### src/rtl/mem_stream_reader_pkg.sv
// Shared constants and FSM encoding for the memory stream reader.
package mem_stream_reader_pkg;

    localparam logic [1:0]  ACC_WORD       = 2'b00;
    localparam logic [1:0]  ACC_HALF       = 2'b01;
    localparam logic [1:0]  ACC_BYTE       = 2'b10;
    localparam logic [31:0] MEM_START_ADDR = 32'h8002_0000;

    typedef enum logic [1:0] {
        ST_IDLE   = 2'd0,
        ST_ISSUE  = 2'd1,
        ST_DRAIN  = 2'd2,
        ST_FINISH = 2'd3
    } rd_state_t;

    function automatic logic is_word_aligned(input logic [1:0] low_bits);
        return low_bits == 2'b00;
    endfunction

endpackage

### src/rtl/mem_stream_reader_rd_skid_fifo.sv
// Small return buffer for read data plus its address; supports push and pop
// in the same cycle, including when full.
module rd_skid_fifo #(
    parameter int DEPTH = 2,
    parameter int WIDTH = 64,
    parameter int OCC_W = $clog2(DEPTH + 1)
) (
    input  logic             clock,
    input  logic             reset_n,
    input  logic             push,
    input  logic [WIDTH-1:0] push_data,
    input  logic             pop,
    output logic [WIDTH-1:0] head_data,
    output logic [OCC_W-1:0] count,
    output logic             empty
);

    localparam int               PTR_W    = (DEPTH > 1) ? $clog2(DEPTH) : 1;
    localparam logic [PTR_W-1:0] LAST_PTR = PTR_W'(DEPTH - 1);
    localparam logic [OCC_W-1:0] FULL_CNT = OCC_W'(DEPTH);

    logic [WIDTH-1:0] store [DEPTH];
    logic [PTR_W-1:0] wr_ptr;
    logic [PTR_W-1:0] rd_ptr;
    logic             full;
    logic             push_ok;
    logic             pop_ok;

    function automatic logic [PTR_W-1:0] ptr_inc(input logic [PTR_W-1:0] p);
        return (p == LAST_PTR) ? '0 : p + PTR_W'(1);
    endfunction

    assign empty     = (count == '0);
    assign full      = (count == FULL_CNT);
    assign pop_ok    = pop && !empty;
    assign push_ok   = push && (!full || pop_ok);
    assign head_data = store[rd_ptr];

    always_ff @(posedge clock or negedge reset_n) begin
        if (!reset_n) begin
            for (int i = 0; i < DEPTH; i++) begin
                store[i] <= '0;
            end
            wr_ptr <= '0;
            rd_ptr <= '0;
            count  <= '0;
        end else begin
            if (push_ok) begin
                store[wr_ptr] <= push_data;
                wr_ptr        <= ptr_inc(wr_ptr);
            end
            if (pop_ok) begin
                rd_ptr <= ptr_inc(rd_ptr);
            end
            case ({push_ok, pop_ok})
                2'b10:   count <= count + OCC_W'(1);
                2'b01:   count <= count - OCC_W'(1);
                default: count <= count;
            endcase
        end
    end

endmodule

### src/rtl/mem_stream_reader.sv
// Walks a word range of mainMem and streams each word (with its byte address)
// out on a valid/ready interface. Read-only towards memory.
//
//   state  | meaning
//   IDLE   | waiting for start
//   ISSUE  | issuing reads while return-buffer credits allow
//   DRAIN  | all reads issued; waiting for returns and buffer to empty
//   FINISH | one-cycle done pulse
module mem_stream_reader
    import mem_stream_reader_pkg::*;
#(
    parameter int ADDR_W     = 32,
    parameter int DATA_W     = 32,
    parameter int CNT_W      = 16,
    parameter int FIFO_DEPTH = 2
) (
    input  logic              clock,
    input  logic              reset_n,
    input  logic              start,
    input  logic [ADDR_W-1:0] base_addr,
    input  logic [CNT_W-1:0]  word_count,
    output logic [ADDR_W-1:0] mem_addr,
    output logic [DATA_W-1:0] mem_data_in,
    output logic              mem_wren,
    output logic              mem_enable,
    output logic [1:0]        mem_acc_size,
    input  logic [DATA_W-1:0] mem_data_out,
    input  logic              mem_busy,
    output logic              out_valid,
    input  logic              out_ready,
    output logic [DATA_W-1:0] out_data,
    output logic [ADDR_W-1:0] out_addr,
    output logic              busy,
    output logic              done,
    output logic              err_align
);

    localparam int                OCC_W      = $clog2(FIFO_DEPTH + 1);
    localparam logic [OCC_W:0]    DEPTH_L    = (OCC_W + 1)'(FIFO_DEPTH);
    localparam logic [ADDR_W-1:0] WORD_BYTES = ADDR_W'(4);

    rd_state_t          state;
    rd_state_t          state_n;
    logic [ADDR_W-1:0]  cur_addr;
    logic [ADDR_W-1:0]  ret_addr;
    logic [CNT_W-1:0]   remaining;
    logic               ret_valid;
    logic               misaligned;
    logic               issue;
    logic               accept;
    logic               pop;
    logic [OCC_W-1:0]   fifo_count;
    logic               fifo_empty;
    logic [OCC_W:0]     credit_used;

    // Bits [1:0] here are bits [30:31] in mainMem's MSB-first numbering.
    assign misaligned = !is_word_aligned(base_addr[1:0]);

    // The same-cycle pop frees a slot, which keeps one word per cycle flowing
    // with a two-entry buffer and single-cycle read latency.
    assign credit_used = {1'b0, fifo_count} + (OCC_W + 1)'(ret_valid) - (OCC_W + 1)'(pop);
    assign issue       = (state == ST_ISSUE) && (remaining != '0) && (credit_used < DEPTH_L);
    assign accept      = issue && !mem_busy;

    assign out_valid    = !fifo_empty;
    assign pop          = out_valid && out_ready;
    assign mem_enable   = issue;
    assign mem_addr     = cur_addr;
    assign mem_data_in  = '0;
    assign mem_wren     = 1'b0;
    assign mem_acc_size = ACC_WORD;
    assign busy         = (state == ST_ISSUE) || (state == ST_DRAIN);
    assign done         = (state == ST_FINISH);

    always_ff @(posedge clock or negedge reset_n) begin
        if (!reset_n) begin
            state <= ST_IDLE;
        end else begin
            state <= state_n;
        end
    end

    always_comb begin
        state_n = state;
        case (state)
            ST_IDLE: begin
                if (start && !misaligned) begin
                    state_n = (word_count == '0) ? ST_FINISH : ST_ISSUE;
                end
            end
            ST_ISSUE: begin
                if (accept && remaining == CNT_W'(1)) begin
                    state_n = ST_DRAIN;
                end
            end
            ST_DRAIN: begin
                if (!ret_valid && fifo_count == OCC_W'(pop)) begin
                    state_n = ST_FINISH;
                end
            end
            ST_FINISH: state_n = ST_IDLE;
            default:   state_n = ST_IDLE;
        endcase
    end

    always_ff @(posedge clock or negedge reset_n) begin
        if (!reset_n) begin
            cur_addr  <= '0;
            remaining <= '0;
            err_align <= 1'b0;
            ret_valid <= 1'b0;
            ret_addr  <= '0;
        end else begin
            ret_valid <= accept;
            if (accept) begin
                ret_addr  <= cur_addr;
                cur_addr  <= cur_addr + WORD_BYTES;
                remaining <= remaining - CNT_W'(1);
            end else if (state == ST_IDLE && start) begin
                err_align <= misaligned;
                if (!misaligned) begin
                    cur_addr  <= base_addr;
                    remaining <= word_count;
                end
            end
        end
    end

    rd_skid_fifo #(
        .DEPTH (FIFO_DEPTH),
        .WIDTH (ADDR_W + DATA_W),
        .OCC_W (OCC_W)
    ) u_fifo (
        .clock     (clock),
        .reset_n   (reset_n),
        .push      (ret_valid),
        .push_data ({ret_addr, mem_data_out}),
        .pop       (pop),
        .head_data ({out_addr, out_data}),
        .count     (fifo_count),
        .empty     (fifo_empty)
    );

endmodule
### config.mk
export PLATFORM = asap7
export DESIGN_NAME = mem_stream_reader
export DESIGN_NICKNAME = d
export VERILOG_FILES = /design/src/rtl/mem_stream_reader_pkg.sv /design/src/rtl/mem_stream_reader_rd_skid_fifo.sv /design/src/rtl/mem_stream_reader.sv
export SDC_FILE = /design/constraint.sdc
export NUM_CORES = 1
export LEC_CHECK = 0
export BUFFER_PORTS_ARGS = -buffer_cell BUFx2_ASAP7_75t_R
export CAP_MARGIN = 30
export CORE_MARGIN = 1.5
export CORE_UTILIZATION = 35
export CORNER = BC
export CTS_CLUSTER_DIAMETER = 15
export DETAILED_ROUTE_END_ITERATION = 10
export GPL_TIMING_DRIVEN = 0
export HOLD_SLACK_MARGIN = 8.0
export PLACE_DENSITY = 0.65
export SLEW_MARGIN = 20
export SYNTH_ARGS = -nofsm -noshare
export SYNTH_HDL_FRONTEND = slang
export SYNTH_SLANG_ARGS = --single-unit
### constraint.sdc
# times in ps, capacitances in fF
create_clock -name clock -period 309 [get_ports clock]
set_input_delay 77.25 -clock clock [delete_from_list [all_inputs] [get_ports clock]]
set_output_delay 77.25 -clock clock [all_outputs]
set_load 1 [all_outputs]
# --- After elaboration in Yosys (flattened, before gate mapping) ---
# Cells that the tools add are included.
totals:
  reg_bits: 216
  latch_bits: 0
  mem_bits_rw: 0
  rom_bits: 0
  inputBits: 85
  output_inout_bits: 136
  word_cells: 86
  n_memories: 0
op_classes:
  add_sub_neg: 8
  n_mul: 0
  div: 0
  order_cmp: 4
  n_eq_ne: 11
  n_shift: 0
  mux: 20
  n_bitwise: 3
  n_reduce_logical: 29
op_table:
  columns: ["op", "n"]
  rows:
  - ["2-to-1 mux 64 bit", 4]
  - ["bitwise mux 128 bit", 1]
  - ["2-to-1 mux 32 bit", 3]
  - ["demux 64 bit (select 1 bit)", 1]
  - ["2-to-1 mux 16 bit", 3]
  - ["adder 32 x 3 -> 32 bit, second input constant", 1]
  - ["== test 16 x 1 -> 1 bit, second input constant", 1]
  - ["logical NOT 16 bit", 1]
  - ["nonzero test 16 bit", 1]
  - ["subtractor 16 x 1 -> 16 bit, second input constant", 1]
  - ["logical AND 1 bit", 11]
  - ["== test 2 bit, second input constant", 4]
  - ["2-to-1 mux 2 bit", 4]
  - ["one-hot mux 2 bit (4 select lines)", 1]
  - ["logical NOT 2 bit", 3]
  - ["nonzero test 2 bit", 3]
  - ["logical NOT 1 bit", 5]
  - ["== test 2 x 1 -> 1 bit, second input constant", 2]
  - [">= comparator 2 bit, second input constant", 2]
  - ["inequality test 2 x 1 -> 1 bit, second input constant", 2]
  - ["inverter 1 -> 2 bit", 2]
  - ["one-hot mux 2 bit (2 select lines)", 1]
  - ["AND reduction 2 bit", 2]
  - ["adder 2 x 1 -> 3 bit", 1]
  - ["12 further kinds", 15]

# --- Logic depth before layout (Yosys ltp) ---
# Gate-level depths: netlist of the first run.
logic_depth:
  ltp_word: 10
  mapped_depth: 9
  ltp_nobuf: 7

# --- Cells and area by module ---
# Synthesis of the first run repeated with hierarchy kept, for this count alone.
hier_totals:
  hier_cells: 1178
  hier_area_um2: 165.716
by_module_without_submodules:
  columns: ["module", "instances", "cells_each", "area_per_inst_um2", "seq_area_each_um2"]
  rows:
  - ["rd_skid_fifo", 1, 655, 96.520, 50.039]
  - ["mem_stream_reader", 1, 523, 69.197, 31.843]

# --- Worst setup path before layout of the first run ---
# No wires, ideal clock.
synth_timing:
  path_type: "input to register"
  startpoint: "input port out_ready"
  endpoint: "register ret_addr[30]"
  setup_time_ps: 14.7
  arrival_time_ps: 260.9
  t_required_ps: 294.3
  path_slack_ps: 33.4
  stages: 9
  n_path_buf: 4
  cell_sequence: "BUFx2 -> OA21x2 -> AOI21x1 -> OR5x1 -> BUFx6f -> BUFx3 -> BUFx2 -> NAND2x1 -> OA21x2"
synth_via:
  elab_chain_cells: 5
synth_lines:
  columns: ["element", "line", "source"]
  rows:
  - ["start: declaration", "mem_stream_reader.sv:30", "input logic out_ready,"]
  - ["logical AND 1 bit", "mem_stream_reader.sv:66", "assign pop = out_valid && out_ready;"]
  - ["subtractor 3 x 1 -> 3 bit", "mem_stream_reader.sv:61", "assign credit_used = {1'b0, fifo_count} + (OCC_W + 1)'(ret_valid) - (OCC_W + 1)'(pop);"]
  - ["less-than comparator 3 x 2 -> 1 bit", "mem_stream_reader.sv:62", "assign issue = (state == ST_ISSUE) && (remaining != '0) && (credit_used < DEPTH_L);"]
  - ["logical AND 1 bit", "mem_stream_reader.sv:62", null]
  - ["logical AND 1 bit", "mem_stream_reader.sv:63", "assign accept = issue && !mem_busy;"]
  - ["end signal: assignment", "mem_stream_reader.sv:116", "ret_addr <= cur_addr;"]
  - ["end: declaration", "mem_stream_reader.sv:45", "logic [ADDR_W-1:0] ret_addr;"]
# No other way between the ends.
# A chain may end at the register's enable or synchronous reset.

# --- Worst setup path in the final report of the first run ---
layout_timing:
  startpoint: "register remaining[1]"
  endpoint: "output port mem_enable"
layout_via:
  elab_chain_cells: 3
layout_lines:
  columns: ["element", "line", "source"]
  rows:
  - ["start: declaration", "mem_stream_reader.sv:46", "logic [CNT_W-1:0] remaining;"]
  - ["start signal: assignment", "mem_stream_reader.sv:118", "remaining <= remaining - CNT_W'(1);"]
  - ["start signal: assignment", "mem_stream_reader.sv:123", "remaining <= word_count;"]
  - ["nonzero test 16 bit", "mem_stream_reader.sv:62", null]
  - ["logical AND 1 bit (2 in series)", "mem_stream_reader.sv:62", null]
  - ["end: declaration", "mem_stream_reader.sv:25", "output logic mem_enable,"]
# No other way between the ends.

==> results of run 1 <==
area by class of cell:
class,instances,area (um2)
tie cells,251,11.0
flip-flops and latches,216,81.9
inverters,128,5.61
plain buffers,105,7.99
clock inverters,1,0.0729
repair buffers,188,14.5
well taps,158,4.61
clock buffers,21,5.61
multi-input cells,682,67.0
fillers,2328,260
cells by family after synthesis:
group | count (synthesis) | synth area share (%)
XOR/XNOR | 4 | 0.395
flip-flops | 216 | 50.4
AO/OA/AOI/OAI | 349 | 22.3
AND/OR/NAND/NOR | 329 | 18.5
other | 2 | 0.0538
buffers and inverters | 233 | 8.37
power by group through the flow:
stage               Sequential (mW)  Combinational, mW  Clock, mW
floorplan                      2.13               1.89          0
global placement               2.20               2.53          0
detailed placement             2.19               2.55          0
CTS                            2.16               2.56      0.897
global route                   2.19               2.68      0.927
finish                         2.16               2.54      0.885
state kept, by name (all words and copies together), names as in the netlist:
name           cells
u_fifo.count       2
remaining         16
u_fifo.wr_ptr      1
mem_addr          32
err_align          1
u_fifo.store     128
ret_valid          1
state              2
ret_addr          32
u_fifo.rd_ptr      1
per-stage QoR:
step | utilization (%) | hold slack (ps)
global placement | 41.8 | 39.5
global route | 43.3 | 13.1
floorplan | - | 38.4
detailed placement | 42.0 | 39.8
CTS | 43.2 | 13.2
finish | 43.3 | 12.5
worst max-delay path: cells and delay by family (launching register included):
kind,cells,cell delay (ps)
compound gates,1,15
buf+inv,2,19
flops,1,56
simple gates,2,69
cell usage in the layout, fill, tap and decap left out, drive strengths merged, types with 35 or more instances in the layout:
master,n
OA21,137
NOR2,43
INV,129
AND2,79
AOI21,44
AO21,111
TIEHI,216
NAND2,139
BUF,314
TIELO,35
DFFASRHQN,216
repair_timing:
item	in CTS	in global routing
setup endpoints to repair	0	1
endpoints found under the hold margin	0	0
resized for setup	0	1
setup buffers	0	1
worst paths after layout:
kind                                     end  slack (ps)  depth (start not counted)
max in group asynchronous       mem_addr[30]         143                          4
hold reg to reg            u_fifo.store[111]          40                          1
min in group clock          u_fifo.store[67]          27                          2
setup / recovery                  mem_enable           9                          5
setup reg to reg                ret_addr[29]          31                          8
hold / removal              u_fifo.store[39]          12                          1
metal layers:
metal  up-vias  wire [um]  track usage (%)
M5           0        116             1.43
M1        4357          -                -
M3         739       1940             15.9
M7           -          0                0
M6           0          0                0
M4         126        475             2.86
M2        6605       1560             18.8
==> implementation parameters, run 1 <==
Parameter                              Value

Final layout
  Layout Area Growth over Synthesis    22.0%
  Antenna fix cells    0
  Fraction of layout instances using a drive strength above 1    between 30% and 40%
  Number of cells in the finished layout apart from fillers    1750
  Final net count    about 1700
  Total non-filler cell area in the finished layout    between 150 and 200 um2

STA
  Slew @ Worst Pin    112 ps
  Endpoints failing hold    0
  Worst rel slew slack    between 60% and 70%
  Final Setup Violations    0
  Setup TNS    0 ps
  Part of the cycle the worst path needs    97.0%
  Setup repair after global routing missed its margin    false
  Least setup slack across all paths after layout    9.13 ps
  Max Freq    ~3.3 GHz
  Shortest clock period the worst path allows after layout    about 300 ps
  Number of pins with negative max-slew slack in the final report    0
  Setup Skew    between 5 and 6 ps

Yosys
  Fraction of registers with async set/reset    between 90% and 100%
  Cells after Synth    between 1000 and 1500
  Count of different cell masters after synthesis    43
  Area share of the largest cell type after synthesis    between 50% and 60%
  Post-synthesis register bit count    roughly 220
  Synth area leaders    DFFASRHQNx1_ASAP7_75t_R, OA21x2_ASAP7_75t_R, NAND2x1_ASAP7_75t_R, AO21x1_ASAP7_75t_R, BUFx2_ASAP7_75t_R
  Fraction of the yosys area taken by sequential cells    between 50% and 60%
  Mapped cell area    ~160 um2
  Synthesized area per cell    around 0.14 um2
  Commonest register cell after synthesis    DFFASRHQNx1_ASAP7_75t_R
  Leading cell type by number of instances after synthesis    DFFASRHQNx1_ASAP7_75t_R
  Number of warning messages in the yosys log    1
  Most frequent cells after synthesis    DFFASRHQNx1_ASAP7_75t_R, NAND2x1_ASAP7_75t_R, OA21x2_ASAP7_75t_R
  Cell type contributing the most total cell area after synthesis    DFFASRHQNx1_ASAP7_75t_R

Outcome
  Outcome    finished clean

Worst setup path
  Library cell contributing the largest single delay on the critical path    DFFASRHQNx1_ASAP7_75t_R
  WS Path Type    reg2out
  Launch instance of the worst register-to-register path    remaining[1]
  Launch point of the worst path    remaining[1]
  Maximum fanout count along the critical path    6
  Data arrival at the endpoint of the critical path    between 200 and 250 ps
  Critical Path Max Stage Delay    around 56 ps
  Worst setup EP type    primary output
  Worst path cell trace    AND4x2 > AND5x1 > AO21x1 > INVx1 > BUFx2
  Required time at the endpoint of the critical path    between 200 and 250 ps
  Category of the worst setup path launch point    flop

Place
  Worst slack at placement    ~12 ps
  DP HPWL    ~3100 um
  Placed cell count    roughly 1700
  Placed inst area    193 um2
  # port buffers    184
  Final weighted congestion in routability-driven placement    between 0.5 and 0.6

Power
  Reg power frac    approximately two fifths
  Design Power    roughly 5.6 mW
  NetSw    2.00 mW
  Switching portion of total power    35.8%
  Gate power share    about 46%
  Part of the total power dissipated in the clock network    between 10% and 20%
  P per Cell Area    ~28000 mW/mm2
  Design internal power    3.58 mW
  Leakage power total    ~100 nW
  Worst VDD drop    approximately 11 mV

CTS
  Worst-Skew Late Latency    just over 60 ps
  Buffer depth of the longest clock path    3
  Clock sink total    216
  Clock Root Buffer    BUFx8_ASAP7_75t_R
  H-tree levels    1
  Clock tree from TritonCTS    built
  TritonCTS buffer count    14
  Register clock-pin slew on the reported worst setup and hold paths    around 14 ps
  Cts hold-fix bufs    0

Global route
  Wire length of the first global-routing pass    a little over 6000 um
  Pin count of the biggest net entering global routing    between 70 and 80
  Residual overflow from global routing    0
  Vias in the first global route    10700
  Global-route total usage across every layer    a little under 8%

Routing
  Number of nets with antenna violations after routing    0
  Drt pass-1 iters    4
  Count of routing violations after the opening detailed-route iteration    about 270
  Routed wire length per instance    around 2.3 um
  Routed Wire Length    between 4000 and 5000 um
  DRC    0
  Via-per-instance ratio    roughly 6.8
  Total via count after detailed routing    11800

Die
  Initial Util    35.5%
  Height of the chip    approximately 25 um
  Placement Rows    79
  Area inside the core boundary    approximately 460 um2
  I/O pin cnt    approximately 220
  X dimension of the die    about 25 um
  Die ar.    between 600 and 700 um2

Min path
  Hold Path Class    in2async

Run
  Count of max-cap constraint violations    0
(Power assumes the default switching activity.)
==> inputs of run 2 (changes only) <==
- clock period: 309 -> 354 ps (I/O delays scaled with it)
==> run 2 against run 1 <==
Effect of this change: critical path depth stayed put; via count hardly changed; total power is 13% lower; critical endpoint unchanged; largest power group unchanged.
==> implementation parameters, run 2 (synthesis results as in run 1) <==
Parameter                              Value

Place
  # port buffers    184
  Worst slack at placement    between 40 and 50 ps
  DP HPWL    ~3100 um
  Placed inst area    slightly below 200 um2
  Final weighted congestion in routability-driven placement    around 0.55
  Placed cell count    around 1700

Die
  Placement Rows    79
  Area inside the core boundary    458 um2
  Height of the chip    around 25 um
  Initial Util    a little over a third
  Die ar.    603 um2
  X dimension of the die    ~25 um
  I/O pin cnt    roughly 220

Outcome
  Outcome    finished clean

Global route
  Global-route total usage across every layer    under 10%
  Pin count of the biggest net entering global routing    a little under 80
  Residual overflow from global routing    0
  Wire length of the first global-routing pass    6230 um
  Vias in the first global route    ~11000

Final layout
  Layout Area Growth over Synthesis    21.9%
  Number of cells in the finished layout apart from fillers    1749
  Fraction of layout instances using a drive strength above 1    between 30% and 40%
  Largest register by flop count    u_fifo.store
  Antenna fix cells    0
  Flip-flop count of the largest register after layout    128
  Most common library cell in the layout ignoring fill and taps    BUFx2_ASAP7_75t_R
  Total non-filler cell area in the finished layout    198 um2
  Final core utilization    a little over two fifths
  Leading cell types in the layout, fill and taps excluded    BUFx2_ASAP7_75t_R, DFFASRHQNx1_ASAP7_75t_R, TIEHIx1_ASAP7_75t_R
  Final net count    roughly 1700
  Number of filler cells placed in the layout    ~2300

Worst setup path
  Worst setup EP type    primary output
  Bufs and invs on worst path    2
  Library cell contributing the largest single delay on the critical path    DFFASRHQNx1_ASAP7_75t_R
  Delay-heaviest family, CP    simple AND/OR/NAND/NOR gates
  WS Path Type    reg2out
  Data arrival at the endpoint of the critical path    roughly 230 ps
  Required time at the endpoint of the critical path    around 270 ps
  Worst path cell trace    AND4x1 > AND5x1 > AO21x1 > INVx1 > BUFx2
  Maximum fanout count along the critical path    6
  Critical Path Max Stage Delay    ~55 ps
  Category of the worst setup path launch point    flop
  Worst-case reg-to-reg path depth    8
  Critical Path Stages    5

Power
  P per Cell Area    about 25000 mW/mm2
  Leakage power total    between 100 and 150 nW
  Design Power    a little under 5 mW
  Worst VDD drop    just under 10 mV

Routing
  Total via count after detailed routing    between 10000 and 15000
  Routed Wire Length    4100 um
  Drt pass-1 iters    6
  Detail Route M3 WL    about 1900 um
  Count of routing violations after the opening detailed-route iteration    281
  Detailed-routing wirelength on M2    1560 um
  Routed M4 length    between 400 and 500 um
  Number of nets with antenna violations after routing    0
  Via-per-instance ratio    around 6.8
  DRC    0
  Routed wire length per instance    2.34 um

STA
  Least setup slack across all paths after layout    about 40 ps
  Part of the cycle the worst path needs    between 80% and 90%
  Number of pins with negative max-slew slack in the final report    0
  Max Freq    3.17 GHz
  Setup TNS    0 ps
  Setup Skew    about 5.2 ps
  Shortest clock period the worst path allows after layout    315 ps
  Worst hold-check slack    around 24 ps
  Setup repair after global routing missed its margin    false
  Slew @ Worst Pin    between 100 and 150 ps
  Final Setup Violations    0
  Worst rel slew slack    between 60 and 70%
  Endpoints failing hold    0

Min path
  Hold Path Class    in2async

CTS
  Cts hold-fix bufs    0
  Clock sink total    216
  Register clock-pin slew on the reported worst setup and hold paths    14 ps
  # Post-CTS Setup Buffers    0
  TritonCTS buffer count    14
  H-tree levels    1
  Clock tree from TritonCTS    built
  Worst-Skew Late Latency    62 ps
  Clock Root Buffer    BUFx8_ASAP7_75t_R
  # resized after CTS    0
  Buffer depth of the longest clock path    3

Run
  Count of max-cap constraint violations    0
## run 2: cell count changes in the layout (fill, tap and decap cells not counted), sizes merged
cell | before | now
BUF | 314 | 313
## run 2: cell type report
| class | instances | area (um2) | share of cell area [%] |
|---|---|---|---|
| Sequential cell | 216 | 81.9 | 41.3 |
| Multi-Input combinational cell | 682 | 67.0 | 33.8 |
| Clock buffer | 21 | 5.61 | 2.83 |
| Clock inverter | 1 | 0.0729 | 0.0368 |
| Tie cell | 251 | 11.0 | 5.54 |
| Inverter | 128 | 5.61 | 2.83 |
| Tap cell | 158 | 4.61 | 2.32 |
| Buffer | 105 | 7.99 | 4.03 |
| Timing Repair Buffer | 187 | 14.4 | 7.29 |
## run 2: routing by layer
metal  vias up  GRT usage (%)  part of all wire, %
M1        4355              -                    -
M2        6607           18.8                   38
M7           -              0                    0
M6           0              0                    0
M4         128           2.86                   12
M5           0           1.43                  2.9
M3         745           15.9                   47
## run 2: power breakdown
part           internal (mW)  switching, mW
combinational           1.15           1.07
clock                  0.445          0.326
sequential              1.53          0.354
total                   3.12           1.75
## run 2: worst register-to-register path, stage delays in order, from the launching register on
cell and delay [ps]:
DFFASRHQNx1_ASAP7_75t_R 56, AND4x1_ASAP7_75t_R 28, AND5x1_ASAP7_75t_R 25, OR5x1_ASAP7_75t_R 44, BUFx6f_ASAP7_75t_R 22, BUFx3_ASAP7_75t_R 24
BUFx2_ASAP7_75t_R 32, NAND2x1_ASAP7_75t_R 17, OA21x2_ASAP7_75t_R 17
## run 2: final timing paths
path                                    from           endpoint  slack [ps]
max                             remaining[1]         mem_enable          39
max in group asynchronous            reset_n       mem_addr[30]         179
min in group clock           mem_data_out[3]   u_fifo.store[67]          38
min                                  reset_n   u_fifo.store[39]          24
min reg2reg                u_fifo.store[111]  u_fifo.store[111]          40
max reg2reg                     remaining[1]       ret_addr[29]          75
==> inputs of run 3 (changes only) <==
- CORE_UTILIZATION: 35 -> 56
- PLACE_DENSITY: 0.65 -> 0.9
==> run 3 against run 2 <==
Effect of this change: global-route usage increased by 2.9 points; critical path depth stayed put; fmax is 2.5% lower; clock-buffer cell count is 22 higher; clock power is 2.8% lower; sequential power about the same; routed wire length fell by 9.3%; clock skew is 1.3 ps higher.
==> implementation parameters, run 3 (synthesis results as in run 1) <==
Parameter                              Value

Worst setup path
  Worst setup EP type    primary output
  Category of the worst setup path launch point    flop
  WS Path Type    reg2out
  Worst-case reg-to-reg path depth    8
  Maximum fanout count along the critical path    6
  Required time at the endpoint of the critical path    around 270 ps
  Data arrival at the endpoint of the critical path    around 230 ps

Die
  Placement Rows    just over 60
  Height of the chip    roughly 20 um
  Area inside the core boundary    285 um2
  Die ar.    ~400 um2
  I/O pin cnt    221
  X dimension of the die    approximately 20 um
  Initial Util    a little under three fifths

Final layout
  Most common library cell in the layout ignoring fill and taps    BUFx2_ASAP7_75t_R
  Leading cell types in the layout, fill and taps excluded    BUFx2_ASAP7_75t_R, DFFASRHQNx1_ASAP7_75t_R, TIEHIx1_ASAP7_75t_R
  Fraction of layout instances using a drive strength above 1    between 30% and 40%
  Storage element area    a little over 80 um2
  Multi-input logic area    about 67 um2
  Layout Area Growth over Synthesis    21.4%
  Number of filler cells placed in the layout    1382
  Flip-flop count of the largest register after layout    approximately 130
  Final core utilization    a little over two thirds
  Largest register by flop count    u_fifo.store
  Final net count    1680
  Antenna fix cells    0

Global route
  Global-route total usage across every layer    10.9%
  Wire length of the first global-routing pass    approximately 5800 um
  Residual overflow from global routing    0
  Pin count of the biggest net entering global routing    between 80 and 90
  Vias in the first global route    11000

Routing
  DRC    0
  Drt pass-1 iters    4
  Detail Route M3 WL    roughly 1800 um
  Routed M4 length    approximately 560 um
  Detailed-routing wirelength on M2    around 1200 um
  Routed Wire Length    ~3700 um
  Via-per-instance ratio    ~7
  Number of nets with antenna violations after routing    0
  Total via count after detailed routing    ~12000
  Count of routing violations after the opening detailed-route iteration    roughly 340
  Routed wire length per instance    between 2 and 2.5 um

CTS
  TritonCTS buffer count    25
  Register clock-pin slew on the reported worst setup and hold paths    12 ps
  Worst-Skew Late Latency    roughly 73 ps
  Clock sink total    between 200 and 250
  # resized after CTS    0
  Clock Root Buffer    BUFx4_ASAP7_75t_R
  Cts hold-fix bufs    0
  H-tree levels    1
  Clock tree from TritonCTS    built
  # Post-CTS Setup Buffers    0
  Buffer depth of the longest clock path    3

STA
  Worst hold-check slack    14.9 ps
  Max Freq    about 3.1 GHz
  Slew @ Worst Pin    between 150 and 200 ps
  Part of the cycle the worst path needs    about nine tenths
  Setup Skew    approximately 6.5 ps
  Worst rel slew slack    a little over two fifths
  Shortest clock period the worst path allows after layout    between 300 and 400 ps
  Setup repair after global routing missed its margin    false
  Endpoints failing hold    0
  Final Setup Violations    0
  Number of pins with negative max-slew slack in the final report    0

Power
  Design Power    4.84 mW
  Leakage power total    between 100 and 150 nW
  P per Cell Area    24500 mW/mm2
  Worst VDD drop    approximately 8.5 mV

Run
  Count of max-cap constraint violations    0

Place
  DP HPWL    ~2800 um
  Final weighted congestion in routability-driven placement    0.592
  # port buffers    between 150 and 200

Min path
  Hold Path Class    in2async

Outcome
  Outcome    finished clean
[run 3: worst paths after layout]
kind                                   from  slack (ps)           endpoint
max                            remaining[0]          31         mem_enable
min                                 reset_n          15      remaining[12]
max reg2reg                    remaining[1]          75       ret_addr[23]
min reg2reg                u_fifo.store[96]          40   u_fifo.store[96]
max in group asynchronous           reset_n         230  u_fifo.store[127]
min in group clock            word_count[7]          30       remaining[7]
[run 3: area by class of cell]
cell class,count,area share [%]
tie cells,251,5.56
repair buffers,186,7.16
clock inverters,1,0.0369
well taps,124,1.83
multi-input cells,682,33.9
inverters,128,2.84
flip-flops and latches,216,41.5
clock buffers,43,3.12
plain buffers,105,4.05
[run 3: worst max-delay path: stages (launching register included)]
cell and delay (ps):
DFFASRHQNx1_ASAP7_75t_R 54, AND4x1_ASAP7_75t_R 39, AND5x1_ASAP7_75t_R 35, AO21x1_ASAP7_75t_R 14
INVx1_ASAP7_75t_R 6, BUFx2_ASAP7_75t_R 13
[run 3: power by group]
part           leakage (nW)  switching, mW  total [mW]  internal [mW]
clock network          5.18          0.319       0.750          0.431
logic                  69.6           1.05        2.19           1.14
registers              25.6          0.365        1.90           1.53
total                   100           1.73        4.84           3.11
[run 3: stage by stage]
step | instances | setup TNS (ps) | instance area, um2 | worst slack (ps)
final | 1736 | 0 | 197 | 30.7
after global routing | 1736 | 0 | 197 | 23.1
after CTS | 1736 | 0 | 197 | 31.5
after detailed placement | 1692 | 0 | 191 | 47.6
after global placement | 1690 | -907 | 191 | -15.0
after floorplan | 1382 | 0 | 173 | 67.1
[run 3: metal layers]
layer	vias up	track usage [%]	share of wire (%)
M2	6473	25.8	33
M6	0	0	0
M4	174	2.94	15
M5	0	2.39	3.8
M1	4386	-	-
M3	1155	22.1	48
M7	-	0	0
